<file path="config.mk">
export PLATFORM = ihp-sg13g2
export DESIGN_NAME = mode_sequencer
export DESIGN_NICKNAME = d
export VERILOG_FILES = /design/src/rtl/mode_sequencer.sv
export SDC_FILE = /design/constraint.sdc
export NUM_CORES = 1
export LEC_CHECK = 0
export ABC_AREA = 1
export BUFFER_PORTS_ARGS = -buffer_cell sg13g2_buf_4
export CAP_MARGIN = 15
export CORE_ASPECT_RATIO = 0.5
export CORE_MARGIN = 35
export CORE_UTILIZATION = 40
export DETAILED_ROUTE_END_ITERATION = 6
export PLACE_DENSITY = 0.64
export SETUP_SLACK_MARGIN = 0.4
export SYNTH_ARGS = -nofsm -noshare
export SYNTH_HDL_FRONTEND = slang
export SYNTH_SLANG_ARGS = --single-unit
</file>
<file path="constraint.sdc">
create_clock -name CLK -period 1.9 [get_ports CLK]
set_input_delay 0.285 -clock CLK [delete_from_list [all_inputs] [get_ports CLK]]
set_output_delay 0.285 -clock CLK [all_outputs]
set_load 0.01 [all_outputs]
</file>
<file path="src/rtl/mode_sequencer.sv">
// mode_sequencer: clocked front-panel controller for the calculator datapath.
// Each push-button is synchronized, debounced and turned into a single press
// pulse. KEY[0] steps MODE, KEY[1] latches the switch operands. A two-state
// machine drives RESULT_VALID and the HEX5 blink enable.
module mode_sequencer #(
   parameter int DEBOUNCE_CYCLES = 500000,
   parameter int DB_W            = 20,
   parameter int BLINK_CYCLES    = 12500000,
   parameter int BL_W            = 24
) (
   input  logic       CLK,
   input  logic       RST_N,
   input  logic [1:0] KEY,
   input  logic [9:0] SW,
   output logic [1:0] MODE,
   output logic [1:0] OPERATION,
   output logic [3:0] X,
   output logic [3:0] Y,
   output logic       LOAD_STROBE,
   output logic       RESULT_VALID,
   output logic       BLINK
);

   localparam logic [DB_W-1:0] DB_LAST = DB_W'(DEBOUNCE_CYCLES - 1);
   localparam logic [BL_W-1:0] BL_LAST = BL_W'(BLINK_CYCLES - 1);

   typedef enum logic [0:0] {
      ST_SELECT = 1'b0,
      ST_READY  = 1'b1
   } state_t;

   logic [1:0] press_s;
   logic       next_p_s;
   logic       load_p_s;

   genvar g;
   generate
      for (g = 0; g < 2; g++) begin : g_key
         logic            sync1_r;
         logic            sync2_r;
         logic            db_r;
         logic            db_d_r;
         logic            press_r;
         logic [DB_W-1:0] cnt_r;

         // synchronize the raw button, debounce its level and flag the 1->0 edge of the stable level
         always_ff @(posedge CLK or negedge RST_N) begin
            if (!RST_N) begin
               sync1_r <= 1'b1;
               sync2_r <= 1'b1;
               db_r    <= 1'b1;
               db_d_r  <= 1'b1;
               press_r <= 1'b0;
               cnt_r   <= '0;
            end else begin
               sync1_r <= KEY[g];
               sync2_r <= sync1_r;
               db_d_r  <= db_r;
               press_r <= db_d_r & ~db_r;
               if (sync2_r == db_r) begin
                  cnt_r <= '0;
               end else if (cnt_r == DB_LAST) begin
                  db_r  <= sync2_r;
                  cnt_r <= '0;
               end else begin
                  cnt_r <= cnt_r + DB_W'(1);
               end
            end
         end

         assign press_s[g] = press_r;
      end
   endgenerate

   assign next_p_s = press_s[0];
   assign load_p_s = press_s[1];

   state_t          state_r;
   logic [1:0]      mode_r;
   logic [1:0]      operation_r;
   logic [3:0]      x_r;
   logic [3:0]      y_r;
   logic            load_strobe_r;
   logic            result_valid_r;
   logic            blink_r;
   logic [BL_W-1:0] blink_cnt_r;

   // mode stepping, operand latching, SELECT/READY state and the blink timer
   always_ff @(posedge CLK or negedge RST_N) begin
      if (!RST_N) begin
         state_r        <= ST_SELECT;
         mode_r         <= 2'd0;
         operation_r    <= 2'd0;
         x_r            <= 4'd0;
         y_r            <= 4'd0;
         load_strobe_r  <= 1'b0;
         result_valid_r <= 1'b0;
         blink_r        <= 1'b0;
         blink_cnt_r    <= '0;
      end else begin
         load_strobe_r <= 1'b0;
         case ({next_p_s, load_p_s})
            2'b10: begin
               mode_r         <= mode_r + 2'd1;
               state_r        <= ST_SELECT;
               result_valid_r <= 1'b0;
               blink_cnt_r    <= '0;
               blink_r        <= 1'b1;
            end
            2'b01: begin
               x_r            <= SW[3:0];
               y_r            <= SW[7:4];
               operation_r    <= SW[9:8];
               load_strobe_r  <= 1'b1;
               state_r        <= ST_READY;
               result_valid_r <= 1'b1;
               blink_cnt_r    <= '0;
               blink_r        <= 1'b0;
            end
            2'b11: begin
               // both presses land together: step the mode and latch, ending in READY
               mode_r         <= mode_r + 2'd1;
               x_r            <= SW[3:0];
               y_r            <= SW[7:4];
               operation_r    <= SW[9:8];
               load_strobe_r  <= 1'b1;
               state_r        <= ST_READY;
               result_valid_r <= 1'b1;
               blink_cnt_r    <= '0;
               blink_r        <= 1'b0;
            end
            default: begin
               case (state_r)
                  ST_SELECT: begin
                     if (blink_cnt_r == BL_LAST) begin
                        blink_cnt_r <= '0;
                        blink_r     <= ~blink_r;
                     end else begin
                        blink_cnt_r <= blink_cnt_r + BL_W'(1);
                     end
                  end
                  ST_READY: begin
                     blink_cnt_r <= '0;
                     blink_r     <= 1'b0;
                  end
                  default: begin
                     state_r        <= ST_SELECT;
                     result_valid_r <= 1'b0;
                     blink_cnt_r    <= '0;
                     blink_r        <= 1'b0;
                  end
               endcase
            end
         endcase
      end
   end

   assign MODE         = mode_r;
   assign OPERATION    = operation_r;
   assign X            = x_r;
   assign Y            = y_r;
   assign LOAD_STROBE  = load_strobe_r;
   assign RESULT_VALID = result_valid_r;
   assign BLINK        = blink_r;

endmodule

</file>
Word-level counts from Yosys, hierarchy flattened. Index checks and enable logic that the tools add are counted.

Register bits after elaboration: 89. Bits of input ports: 14. Output and inout port bits: 15. Word-level logic and storage cells: 59.

Add/subtract/negate cells: 4. Equality and inequality tests: 9. Mux-type cells: 12. Bitwise logic cells: 8. Reduce and logical (&&, ||, !) cells: 6.

Operator list (count): 2-to-1 mux 20 bit (4); 2-to-1 mux 24 bit (2); one-hot mux 24 bit (2 select lines) (1); adder 20 x 1 -> 20 bit, second input constant (2); == test 20 x 19 -> 1 bit, second input constant (2); adder 24 x 1 -> 24 bit, second input constant (1); == test 24 bit, second input constant (1); NOT 1 bit (6); one-hot mux 1 bit (2 select lines) (3); == test 2 bit, second input constant (2); != test 4 x 3 -> 1 bit, second input constant (1); AND reduction 2 bit (2); OR reduction 2 bit (2); OR reduction 3 bit (1); adder 2 x 1 -> 2 bit, second input constant (1); bitwise AND 1 bit (2); == test 1 bit (2); == test 2 x 1 -> 1 bit, second input constant (1); 2-to-1 mux 1 bit (2); nonzero test 2 bit (1).

Depth between registers and ports, before layout. Gate-level depths: netlist of run 1.

Word-level depth: 4. Gate-level depth with buffers: 17. Mapped depth without buffers: 17.

Worst setup path after synthesis of run 1. Ideal clock, no wire load.

Kind: flip-flop to flip-flop. Start point: reg g_key[0].cnt_r[0]. End point: reg g_key[0].cnt_r[18]. Arrival time: 1424 ps. Data required time: 1777 ps. Setup slack: 352 ps. Cell stages (with the launch flop): 17. Cell sequence: dfrbpq_1 > nand3_1 > nor2b_2 > nand2_2 > nor2_2 > nand3_1 > nor2_2 > nand2_2 > nor2_2 > nand3_1 > nor2_2 > nand2_2 > nor2_2 > nand2_1 > nand2b_1 > nand2_1 > nor2_1.

Longest elaborated chain between the ends: 3.

RTL lines: start, declared (line 44) `logic [DB_W-1:0] cnt_r;`; start signal, assigned (line 66) `cnt_r <= cnt_r + DB_W'(1);`; adder 20 x 1 -> 20 bit or == test 20 x 19 -> 1 bit (tied branches) (line 66, 62); 2-to-1 mux 20 bit (*) (line 62) `end else if (cnt_r == DB_LAST) begin`; 2-to-1 mux 20 bit (*) (line 60) `if (sync2_r == db_r) begin`.

Every way passes the cells marked *; elsewhere a longest branch is shown, timed or not. A chain may end at the register's enable or synchronous reset.

Worst setup path in the final report of run 1.
Start point: reg blink_cnt_r[1]. End point: reg blink_cnt_r[3].

Longest elaborated chain between the ends: 4.

RTL lines: start, declared (line 86) `logic [BL_W-1:0] blink_cnt_r;`; start signal, assigned (line 139) `blink_cnt_r <= blink_cnt_r + BL_W'(1);`; adder 24 x 1 -> 24 bit or == test 24 bit (tied branches) (line 139, 135); 2-to-1 mux 24 bit (*) (line 135) `if (blink_cnt_r == BL_LAST) begin`; one-hot mux 24 bit (2 select lines) (*) (line 133) `case (state_r)`; 2-to-1 mux 24 bit (*) (line 102) `case ({next_p_s, load_p_s})`.

Marks and branches as above.

==> results of run 1 <==
-- power groups by stage --
stage	sequential, W	combinational, W	clock, W
final	0.00254	0.0000709	0.00185
after global routing	0.00254	0.0000783	0.00195
after CTS	0.00254	0.0000674	0.00188
after detailed placement	0.00256	0.0000648	0
after global placement	0.00256	0.0000639	0
after floorplan	0.00257	0.0000143	0
-- kinds of logic after synthesis --
group	count (synthesis)	synth area share, %
AND/OR/NAND/NOR	230	27.8
flip-flops	89	60.9
buffers and inverters	73	5.65
multiplexers	12	3.04
XOR/XNOR	5	1.01
AO/OA/AOI/OAI	12	1.57
-- per-stage QoR --
step                      area [um^2]  utilization [%]  worst slack [ns]  power [W]  hold slack, ns
after floorplan                  7160                -             0.354    0.00258           0.184
after global placement           7700             44.9             0.170    0.00263           0.190
after detailed placement         7700             44.9             0.151    0.00263           0.192
after CTS                        9240             53.8             0.312    0.00449          0.0871
after global routing             9750             56.9            0.0317    0.00457          0.0839
final                            9750             56.9             0.158    0.00446           0.108
-- state kept, by name (all words and copies together) (netlist names) --
| signal | flops |
|---|---|
| g_key.sync1_r | 2 |
| g_key.sync2_r | 2 |
| LOAD_STROBE | 1 |
| MODE | 2 |
| Y | 4 |
| g_key.press_r | 2 |
| blink_cnt_r | 24 |
| g_key.db_d_r | 2 |
| g_key.db_r | 2 |
| BLINK | 1 |
| RESULT_VALID | 1 |
| X | 4 |
| OPERATION | 2 |
| g_key.cnt_r | 40 |
-- layer usage --
metal / part of all wire, % / GRT usage [%] / up-vias
Metal3: 39 / 6.03 / 104
Metal5: 0 / 0 / -
Metal4: 4.3 / 0.0512 / 0
Metal1: - / - / 1831
Metal2: 56 / 10.2 / 1558
-- what timing repair did --
item / in CTS / in global routing
setup endpoints to repair: 19 / 38
pin swaps: 21 / 40
setup buffers: 97 / 39
gates resized for setup: 15 / 61
-- placed cells by master, fill, tap and decap left out, drive strengths merged, types with 2 or more instances in the layout --
master,synthesis,final
nor2,82,82
a21oi,5,5
xnor2,2,2
nor3,65,65
nor2b,9,9
and2,2,2
nand2,40,40
dfrbpq,89,89
inv,69,76
nor4,4,4
mux2,12,12
o21ai,6,6
buf,4,203
xor2,3,3
nand2b,3,3
nand4,7,7
nand3,16,16
-- cells in the mapped netlist --
| master | instances |
|---|---|
| a21oi_1 | 5 |
| inv_1 | 69 |
| nor3_1 | 60 |
| xor2_1 | 3 |
| nand2_2 | 7 |
| nor4_1 | 4 |
| nor3_2 | 5 |
| nor2b_2 | 2 |
| dfrbpq_1 | 89 |
| nand2b_1 | 3 |
| nand3_1 | 16 |
| o21ai_1 | 6 |
| and3_1 | 1 |
| buf_1 | 4 |
| nand4_1 | 7 |
| and2_1 | 2 |
| xnor2_1 | 2 |
| nor2_1 | 73 |
| nand3b_1 | 1 |
| a21o_1 | 1 |
| mux2_1 | 12 |
| nor2_2 | 9 |
| nand2_1 | 33 |
| nor2b_1 | 7 |
-- worst min-delay path by stage --
stage / startpoint / to / depth (start not counted)
2_1_floorplan: g_key[0].sync1_r / g_key[0].sync2_r / 0
3_3_place_gp: g_key[1].sync1_r / g_key[1].sync2_r / 0
3_5_place_dp: g_key[1].sync1_r / g_key[1].sync2_r / 0
4_1_cts: KEY[0] / g_key[0].sync1_r / 2
5_1_grt: KEY[0] / g_key[0].sync1_r / 2
6_report: KEY[0] / g_key[0].sync1_r / 2
-- layout make-up --
cell class / count / area, um^2
inverter: 69 / 396
clock inverter: 7 / 38.1
clock buffer: 17 / 749
fill: 871 / 7400
timing repair buffer: 186 / 1600
multi-input combinational: 259 / 2600
sequential: 89 / 4370
==> summary.txt, run 1 <==
Outcome
  – Status: finished, violations left
  – Failing checks: max-fanout violations

Route
  – Drt first-iter violations: 138
  – Avg WL per Cell: 21.2 um
  – Final wirelength: 13300 um
  – Drt pass-1 iters: 4
  – Routed vias: 3493
  – Routed wl Metal3: 5240 um
  – Metal2 Wirelength: 7500 um
  – Drc violations: 0
  – Post-route ant nets: 0
  – Vias per cell: 5.57
  – Metal4 wire length: 566 um

Power and ir drop
  – Pleak: 532 nW
  – Worst vdd ir: 17.4 mV
  – Psw: 0.000624 W
  – Sequential share of power: 57.0%
  – PwrDens: 457 nW/um^2
  – Pint: 0.00384 W
  – Gate power share: 1.6%
  – Clk pwr share: 41.4%
  – Net Sw Frac: 14.0%

Floorplanning
  – Well tap count: 0
  – Die Y: 165 um
  – Rows: 24
  – Die X-Extent: 259 um
  – Io pins: 29
  – Die area: 42700 um^2
  – Core Region: 17200 um^2
  – Starting Density: 41.7%

Logic synthesis
  – Post-Synthesis Cells: 421
  – Synth top area cells: dfrbpq_1, nor3_1, nor2_1, inv_1, nand2_1
  – Seq cells post-synth: 89
  – Synthesized cell area: 7160 um^2
  – Sequential share of the synthesized area: 60.9%
  – Post-Synthesis Net Count: 435
  – Yosys warnings: 1
  – Synth area leader: dfrbpq_1
  – Synth top area share: 60.9%
  – Post-synthesis average cell area: 17.0 um^2
  – Distinct cells, synth: 24

Finish
  – Final Instance Count excl. Fillers: 627
  – Area Overhead vs Synth: 36.2%
  – Share of layout cells above drive strength 1: 23.0%
  – ANT cells: 0
  – Layout Nets: 636

Clocking
  – Clk buf depth: 2
  – Post-CTS Hold Buffers: 0
  – TritonCTS clock tree: done
  – Root buffer cell: buf_8
  – Clk Latency, worst-skew pair: 0.30 ns
  – H-Tree Depth: 4
  – CTS Sinks: 89
  – Clk slew on worst S/H paths: 0.03 ns
  – CTS buffer count: 17

Placement
  – Placed cell count: 467
  – Placer Congestion: 0.464
  – PortBufs: 28
  – Final HPWL DP: 7950 um

Global route
  – Global route overflow: 0
  – Initial antenna violation count: 0
  – Largest net degree at the start of global routing: 17
  – Global-route wire length before repair: 19900 um
  – Vias in the first global route: 3304
  – Gr usage total: 3.93%

Worst setup path
  – Family with the most delay on the worst path: buffers and inverters
  – Crit path launch: blink_cnt_r[1]
  – CP bufs+invs: 18
  – Critical path's most frequent cell: buf_1
  – CP max-delay cell: dfrbpq_2
  – Crit path largest cell delay: 0.19 ns
  – Worst setup path endpoint: blink_cnt_r[3]
  – CP Capture Type: flip-flop
  – Worst Path Max Fanout: 2
  – Startpoint types: flip-flop
  – Capture point of the worst reg-to-reg path: blink_cnt_r[3]
  – R2R depth: 22
  – CP Data Arrival Time: 1.91 ns
  – R2r setup slk: 0.16 ns
  – Crit-path cells: nand2_2 > inv_2 > nand2_2 > buf_1 > buf_2 > buf_1 > buf_2 > buf_1 > buf_1 > buf_2 > buf_2 > buf_1 > buf_1 > buf_1 > buf_1 > buf_1 > buf_2 > buf_1 > buf_2 > inv_2 > nor2_2 > nor3_2
  – Critical path required time: 2.07 ns
  – CP Class: reg2reg
  – Critical path depth: 22
  – RR Startpoint: blink_cnt_r[1]

Run
  – Total of max-cap violations: 0

Timing
  – Slew headroom: 90.5%
  – Setup repair after global routing missed its margin: true
  – Final Max Tran Viols: 0
  – Final number of hold-violating endpoints: 0
  – Fin crit share: 91.7%
  – Crit path time final: 1.74 ns
  – Max-fanout violation count: 1
  – Layout Skew: 0.00886 ns
  – Final setup vio count: 0
  – Final TNS setup: 0 ns
  – Peak Freq: 574 MHz
  – Slew @ Worst Pin: 0.238 ns

Worst hold path
  – Worst hold path type: in2reg
(Power assumes the default switching activity.)
==> run 2: changes to the inputs <==
--- a/config.mk
+++ b/config.mk
@@ -13,7 +13,9 @@
 export CORE_UTILIZATION = 40
 export DETAILED_ROUTE_END_ITERATION = 6
 export PLACE_DENSITY = 0.64
+export RECOVER_POWER = 25
 export SETUP_SLACK_MARGIN = 0.4
+export SKIP_LAST_GASP = 1
 export SYNTH_ARGS = -nofsm -noshare
 export SYNTH_HDL_FRONTEND = slang
 export SYNTH_SLANG_ARGS = --single-unit
==> summary.txt, run 2 (same netlist as run 1, synthesis figures left out) <==
Timing
  – Final TNS setup: 0 ns
  – Crit path time final: 1.74 ns
  – Setup repair after global routing missed its margin: true
  – Slew headroom: 90.5%
  – Final setup vio count: 0
  – Fin crit share: 91.7%
  – Peak Freq: 574 MHz
  – Final Max Tran Viols: 0
  – Max-fanout violation count: 1
  – Slew @ Worst Pin: 0.238 ns
  – Final number of hold-violating endpoints: 0
  – Layout Skew: 0.00886 ns
  – Hold slack: 0.179 ns

Floorplanning
  – Io pins: 29
  – Die area: 42700 um^2
  – Well tap count: 0
  – Core Region: 17200 um^2
  – Starting Density: 41.7%
  – Die Y: 165 um
  – Die X-Extent: 259 um
  – Rows: 24

Clocking
  – CTS buffer count: 17
  – Clk Latency, worst-skew pair: 0.30 ns
  – Post-CTS Hold Buffers: 0
  – CTS Sinks: 89
  – H-Tree Depth: 4
  – Clk slew on worst S/H paths: 0.03 ns
  – Clk buf depth: 2
  – Root buffer cell: buf_8
  – TritonCTS clock tree: done

Global route
  – Largest net degree at the start of global routing: 17
  – Gr usage total: 3.93%
  – Vias in the first global route: 3304
  – Global-route wire length before repair: 19900 um
  – Initial antenna violation count: 0
  – Global route overflow: 0

Route
  – Avg WL per Cell: 21.2 um
  – Final wirelength: 13300 um
  – Drt first-iter violations: 137
  – Routed wl Metal3: 5240 um
  – Vias per cell: 5.57
  – Metal4 wire length: 567 um
  – Drt pass-1 iters: 4
  – Drc violations: 0
  – Metal2 Wirelength: 7500 um
  – Routed vias: 3493
  – Post-route ant nets: 0

Power and ir drop
  – Worst vdd ir: 17.4 mV
  – PwrDens: 458 nW/um^2
  – Pleak: 532 nW

Placement
  – Placer Congestion: 0.464
  – PortBufs: 28
  – Placed cell count: 467
  – Final HPWL DP: 7950 um
  – Placed inst area: 7700 um^2

Finish
  – Final Instance Count excl. Fillers: 627
  – ANT cells: 0
  – Max reg flops: 40
  – Most common cell after layout, fill and taps aside: buf_1
  – Most flops, register: g_key.cnt_r
  – Area Overhead vs Synth: 36.1%
  – Largest registers: g_key.cnt_r x40, blink_cnt_r x24
  – Layout Nets: 636
  – Most frequent cells in the layout: buf_1, dfrbpq_1, inv_1, nor2_1, nor3_1
  – Share of layout cells above drive strength 1: 22.5%
  – Final cell area excluding filler cells: 9750 um^2

Worst setup path
  – Worst Path Max Fanout: 2
  – Startpoint types: flip-flop
  – CP Class: reg2reg
  – CP Data Arrival Time: 1.91 ns
  – CP Capture Type: flip-flop
  – Critical path required time: 2.07 ns

Outcome
  – Status: finished, violations left
  – Failing checks: max-fanout violations

Run
  – Total of max-cap violations: 0

Worst hold path
  – Worst hold path type: in2reg
run 2: where the power goes:
| part | switching (W) | internal (W) |
|---|---|---|
| sequential | 0.00000399 | 0.00254 |
| clock | 0.000576 | 0.00127 |
| combinational | 0.0000442 | 0.0000254 |
| total | 0.000624 | 0.00384 |
run 2: worst paths after layout:
check | start | endpoint | slack [ns] | depth (start not counted)
worst max-delay path | blink_cnt_r[1] | blink_cnt_r[3] | 0.16 | 22
worst min-delay path | SW[1] | X[1] | 0.18 | 2
max in group asynchronous | RST_N | g_key[1].sync1_r | 1.09 | 3
worst min register to register | g_key[1].sync1_r | g_key[1].sync2_r | 0.20 | 0
worst max register to register | blink_cnt_r[1] | blink_cnt_r[3] | 0.16 | 22
min in group asynchronous | RST_N | g_key[1].cnt_r[1] | 0.45 | 2
run 2: layout make-up:
cell class | instances | area [um^2]
Timing Repair Buffer | 186 | 1590
Fill cell | 872 | 7410
Inverter | 69 | 396
Clock inverter | 7 | 38.1
Sequential cell | 89 | 4370
Multi-Input combinational cell | 259 | 2600
Clock buffer | 17 | 749
run 2: per-layer routing:
layer / vias up / share of wire, % / track usage (%)
Metal1: 1831 / - / -
Metal2: 1558 / 56 / 10.2
Metal3: 104 / 39 / 6.03
Metal4: 0 / 4.3 / 0.0512
Metal5: - / 0 / 0
run 2: timing repair:
item	CTS	global route
setup endpoints to repair	19	38
setup buffers	97	39
pin swaps	21	40
resized for setup	15	61
run 2: critical path: stages (launching register included):
cell	delay, ns
dfrbpq_2	0.19
nand2_2	0.06
inv_2	0.04
nand2_2	0.06
buf_1	0.07
buf_2	0.07
buf_1	0.06
buf_2	0.07
buf_1	0.07
buf_1	0.07
buf_2	0.08
buf_2	0.07
buf_1	0.06
buf_1	0.07
buf_1	0.07
buf_1	0.07
buf_1	0.07
buf_2	0.08
buf_1	0.06
buf_2	0.07
inv_2	0.03
nor2_2	0.03
nor3_2	0.09
run 2: through the flow:
stage	util [%]	power, W	setup WS, ns
floorplan	-	0.00258	0.354
global placement	44.9	0.00263	0.170
detailed placement	44.9	0.00263	0.151
CTS	53.8	0.00449	0.312
global route	56.8	0.00457	0.0317
finish	56.8	0.00446	0.158
==> run 3: changes to the inputs <==
--- a/config.mk
+++ b/config.mk
@@ -14,7 +14,7 @@
 export DETAILED_ROUTE_END_ITERATION = 6
 export PLACE_DENSITY = 0.64
 export RECOVER_POWER = 25
-export SETUP_SLACK_MARGIN = 0.4
+export SETUP_SLACK_MARGIN = 0.3
 export SKIP_LAST_GASP = 1
 export SYNTH_ARGS = -nofsm -noshare
 export SYNTH_HDL_FRONTEND = slang
==> constraint.sdc (replaced) <==
create_clock -name CLK -period 2.1 [get_ports CLK]
set_input_delay 0.315 -clock CLK [delete_from_list [all_inputs] [get_ports CLK]]
set_output_delay 0.315 -clock CLK [all_outputs]
set_load 0.01 [all_outputs]
==> summary.txt, run 3 (same netlist as run 1, synthesis figures left out) <==
Outcome
  – Status: finished, violations left
  – Failing checks: max-fanout violations

Finish
  – Max reg flops: 40
  – Most flops, register: g_key.cnt_r
  – Layout Nets: 552
  – ANT cells: 0
  – Most common cell after layout, fill and taps aside: dfrbpq_1
  – Fillers: 925
  – Largest registers: g_key.cnt_r x40, blink_cnt_r x24
  – Fin util: 52.0%
  – Final Instance Count excl. Fillers: 543
  – Area Overhead vs Synth: 24.7%
  – Final cell area excluding filler cells: 8930 um^2
  – Most frequent cells in the layout: dfrbpq_1, inv_1, buf_1, nor2_1, nor3_1
  – Share of layout cells above drive strength 1: 15.7%

Route
  – Vias per cell: 5.67
  – Post-route ant nets: 0
  – Drt pass-1 iters: 5
  – Routed vias: 3079
  – Avg WL per Cell: 21.2 um
  – Drt first-iter violations: 138
  – Drc violations: 0
  – Final wirelength: 11500 um

Worst setup path
  – R2R depth: 12
  – Worst Path Max Fanout: 5
  – RR Startpoint: g_key[1].cnt_r[0]
  – Critical path required time: 2.28 ns
  – Crit path largest cell delay: 0.25 ns
  – CP Class: reg2reg
  – CP Capture Type: flip-flop
  – Startpoint types: flip-flop
  – CP Data Arrival Time: 2.01 ns
  – Crit path launch: g_key[1].cnt_r[0]
  – CP max-delay cell: nand4_1
  – Crit-path cells: nand2_2 > nor3_2 > nand4_1 > nor3_2 > nand3_1 > nor3_2 > nand3_1 > buf_1 > nor3_2 > nand3_1 > nand2_1 > nor2b_1
  – Critical path's most frequent cell: nor3_2

Timing
  – Setup repair after global routing missed its margin: true
  – Final TNS setup: 0 ns
  – Final Max Tran Viols: 0
  – Fin crit share: 87.1%
  – Crit path time final: 1.83 ns
  – Max-fanout violation count: 1
  – Layout Skew: 0.00557 ns
  – Peak Freq: 547 MHz
  – Slew headroom: 87.1%
  – Final setup vio count: 0
  – Slew @ Worst Pin: 0.324 ns
  – Final number of hold-violating endpoints: 0

Worst hold path
  – Hold Path Stages: 0
  – Worst hold path type: reg2reg
  – Worst hold path startpoint: g_key[1].sync1_r

Floorplanning
  – Die Y: 165 um
  – Die area: 42700 um^2
  – Well tap count: 0
  – Io pins: 29
  – Core Region: 17200 um^2
  – Starting Density: 41.7%
  – Die X-Extent: 259 um
  – Rows: 24

Global route
  – Gr usage total: 3.52%
  – Largest net degree at the start of global routing: 17
  – Vias in the first global route: 2984
  – Global route overflow: 0
  – Initial antenna violation count: 0
  – Global-route wire length before repair: 17600 um

Placement
  – Placed cell count: 465
  – Placed inst area: 7690 um^2
  – PortBufs: 28
  – Final HPWL DP: 8040 um
  – Placer Congestion: 0.465

Clocking
  – Root buffer cell: buf_8
  – Post-CTS Hold Buffers: 0
  – H-Tree Depth: 4
  – Clk Latency, worst-skew pair: 0.30 ns
  – Clk slew on worst S/H paths: 0.03 ns
  – Clk buf depth: 2
  – TritonCTS clock tree: done
  – CTS Sinks: 89
  – CTS buffer count: 17

Power and ir drop
  – Sequential share of power: 57.2%
  – Gate power share: 1.4%
  – Pint: 0.00347 W
  – Net Sw Frac: 13.8%
  – PwrDens: 451 nW/um^2
  – Pleak: 573 nW
  – Worst vdd ir: 3.99 mV
  – Clk pwr share: 41.4%
  – Psw: 0.000557 W

Run
  – Total of max-cap violations: 0
run 3: repair_timing:
action / in CTS / in global routing
pin swaps: 0 / 32
setup endpoints to repair: 1 / 19
gates resized for setup: 0 / 19
cloned: 0 / 0
setup buffers: 6 / 48
run 3: area by class of cell:
cell class | instances | area [um^2] | area share [%]
clock buffers | 17 | 749 | 8.39
clock inverters | 7 | 38.1 | 0.427
inverters | 69 | 381 | 4.27
multi-input cells | 259 | 2450 | 27.5
flip-flops and latches | 89 | 4370 | 48.9
repair buffers | 102 | 940 | 10.5
run 3: worst paths after layout:
kind,to,slack [ns]
setup / recovery,g_key[1].cnt_r[18],0.27
hold reg to reg,g_key[1].sync2_r,0.19
hold / removal,g_key[1].sync2_r,0.19
max in group asynchronous,blink_cnt_r[2],1.13
setup reg to reg,g_key[1].cnt_r[18],0.27
min in group asynchronous,blink_cnt_r[21],0.33
run 3: power groups by stage:
stage / logic [W] / clock network, W / registers, W
floorplan: 0.0000130 / 0 / 0.00232
global placement: 0.0000577 / 0 / 0.00232
detailed placement: 0.0000587 / 0 / 0.00232
CTS: 0.0000591 / 0.00170 / 0.00230
global route: 0.0000650 / 0.00176 / 0.00230
finish: 0.0000581 / 0.00167 / 0.00230
run 3: worst max-delay path, delay by kind of cell, from the launching register on:
kind	cells	cell delay (ns)
buf+inv	1	0.11
simple gates	11	1.41
flops	1	0.19
run 3: metal layers:
layer   track usage [%]  vias to the layer above  wire length [um]
Metal3             5.64                       51              4840
Metal5                0                        -                 0
Metal2             8.76                     1357              6490
Metal1                -                     1671                 -
Metal4           0.0512                        0               165
run 3: stage by stage:
step	hold WS (ns)	setup slack [ns]	power, W
2_1_floorplan	0.184	0.552	0.00233
3_3_place_gp	0.185	0.329	0.00238
3_5_place_dp	0.184	0.302	0.00238
4_1_cts	0.131	0.306	0.00406
5_1_grt	0.188	0.124	0.00412
6_report	0.192	0.271	0.00403
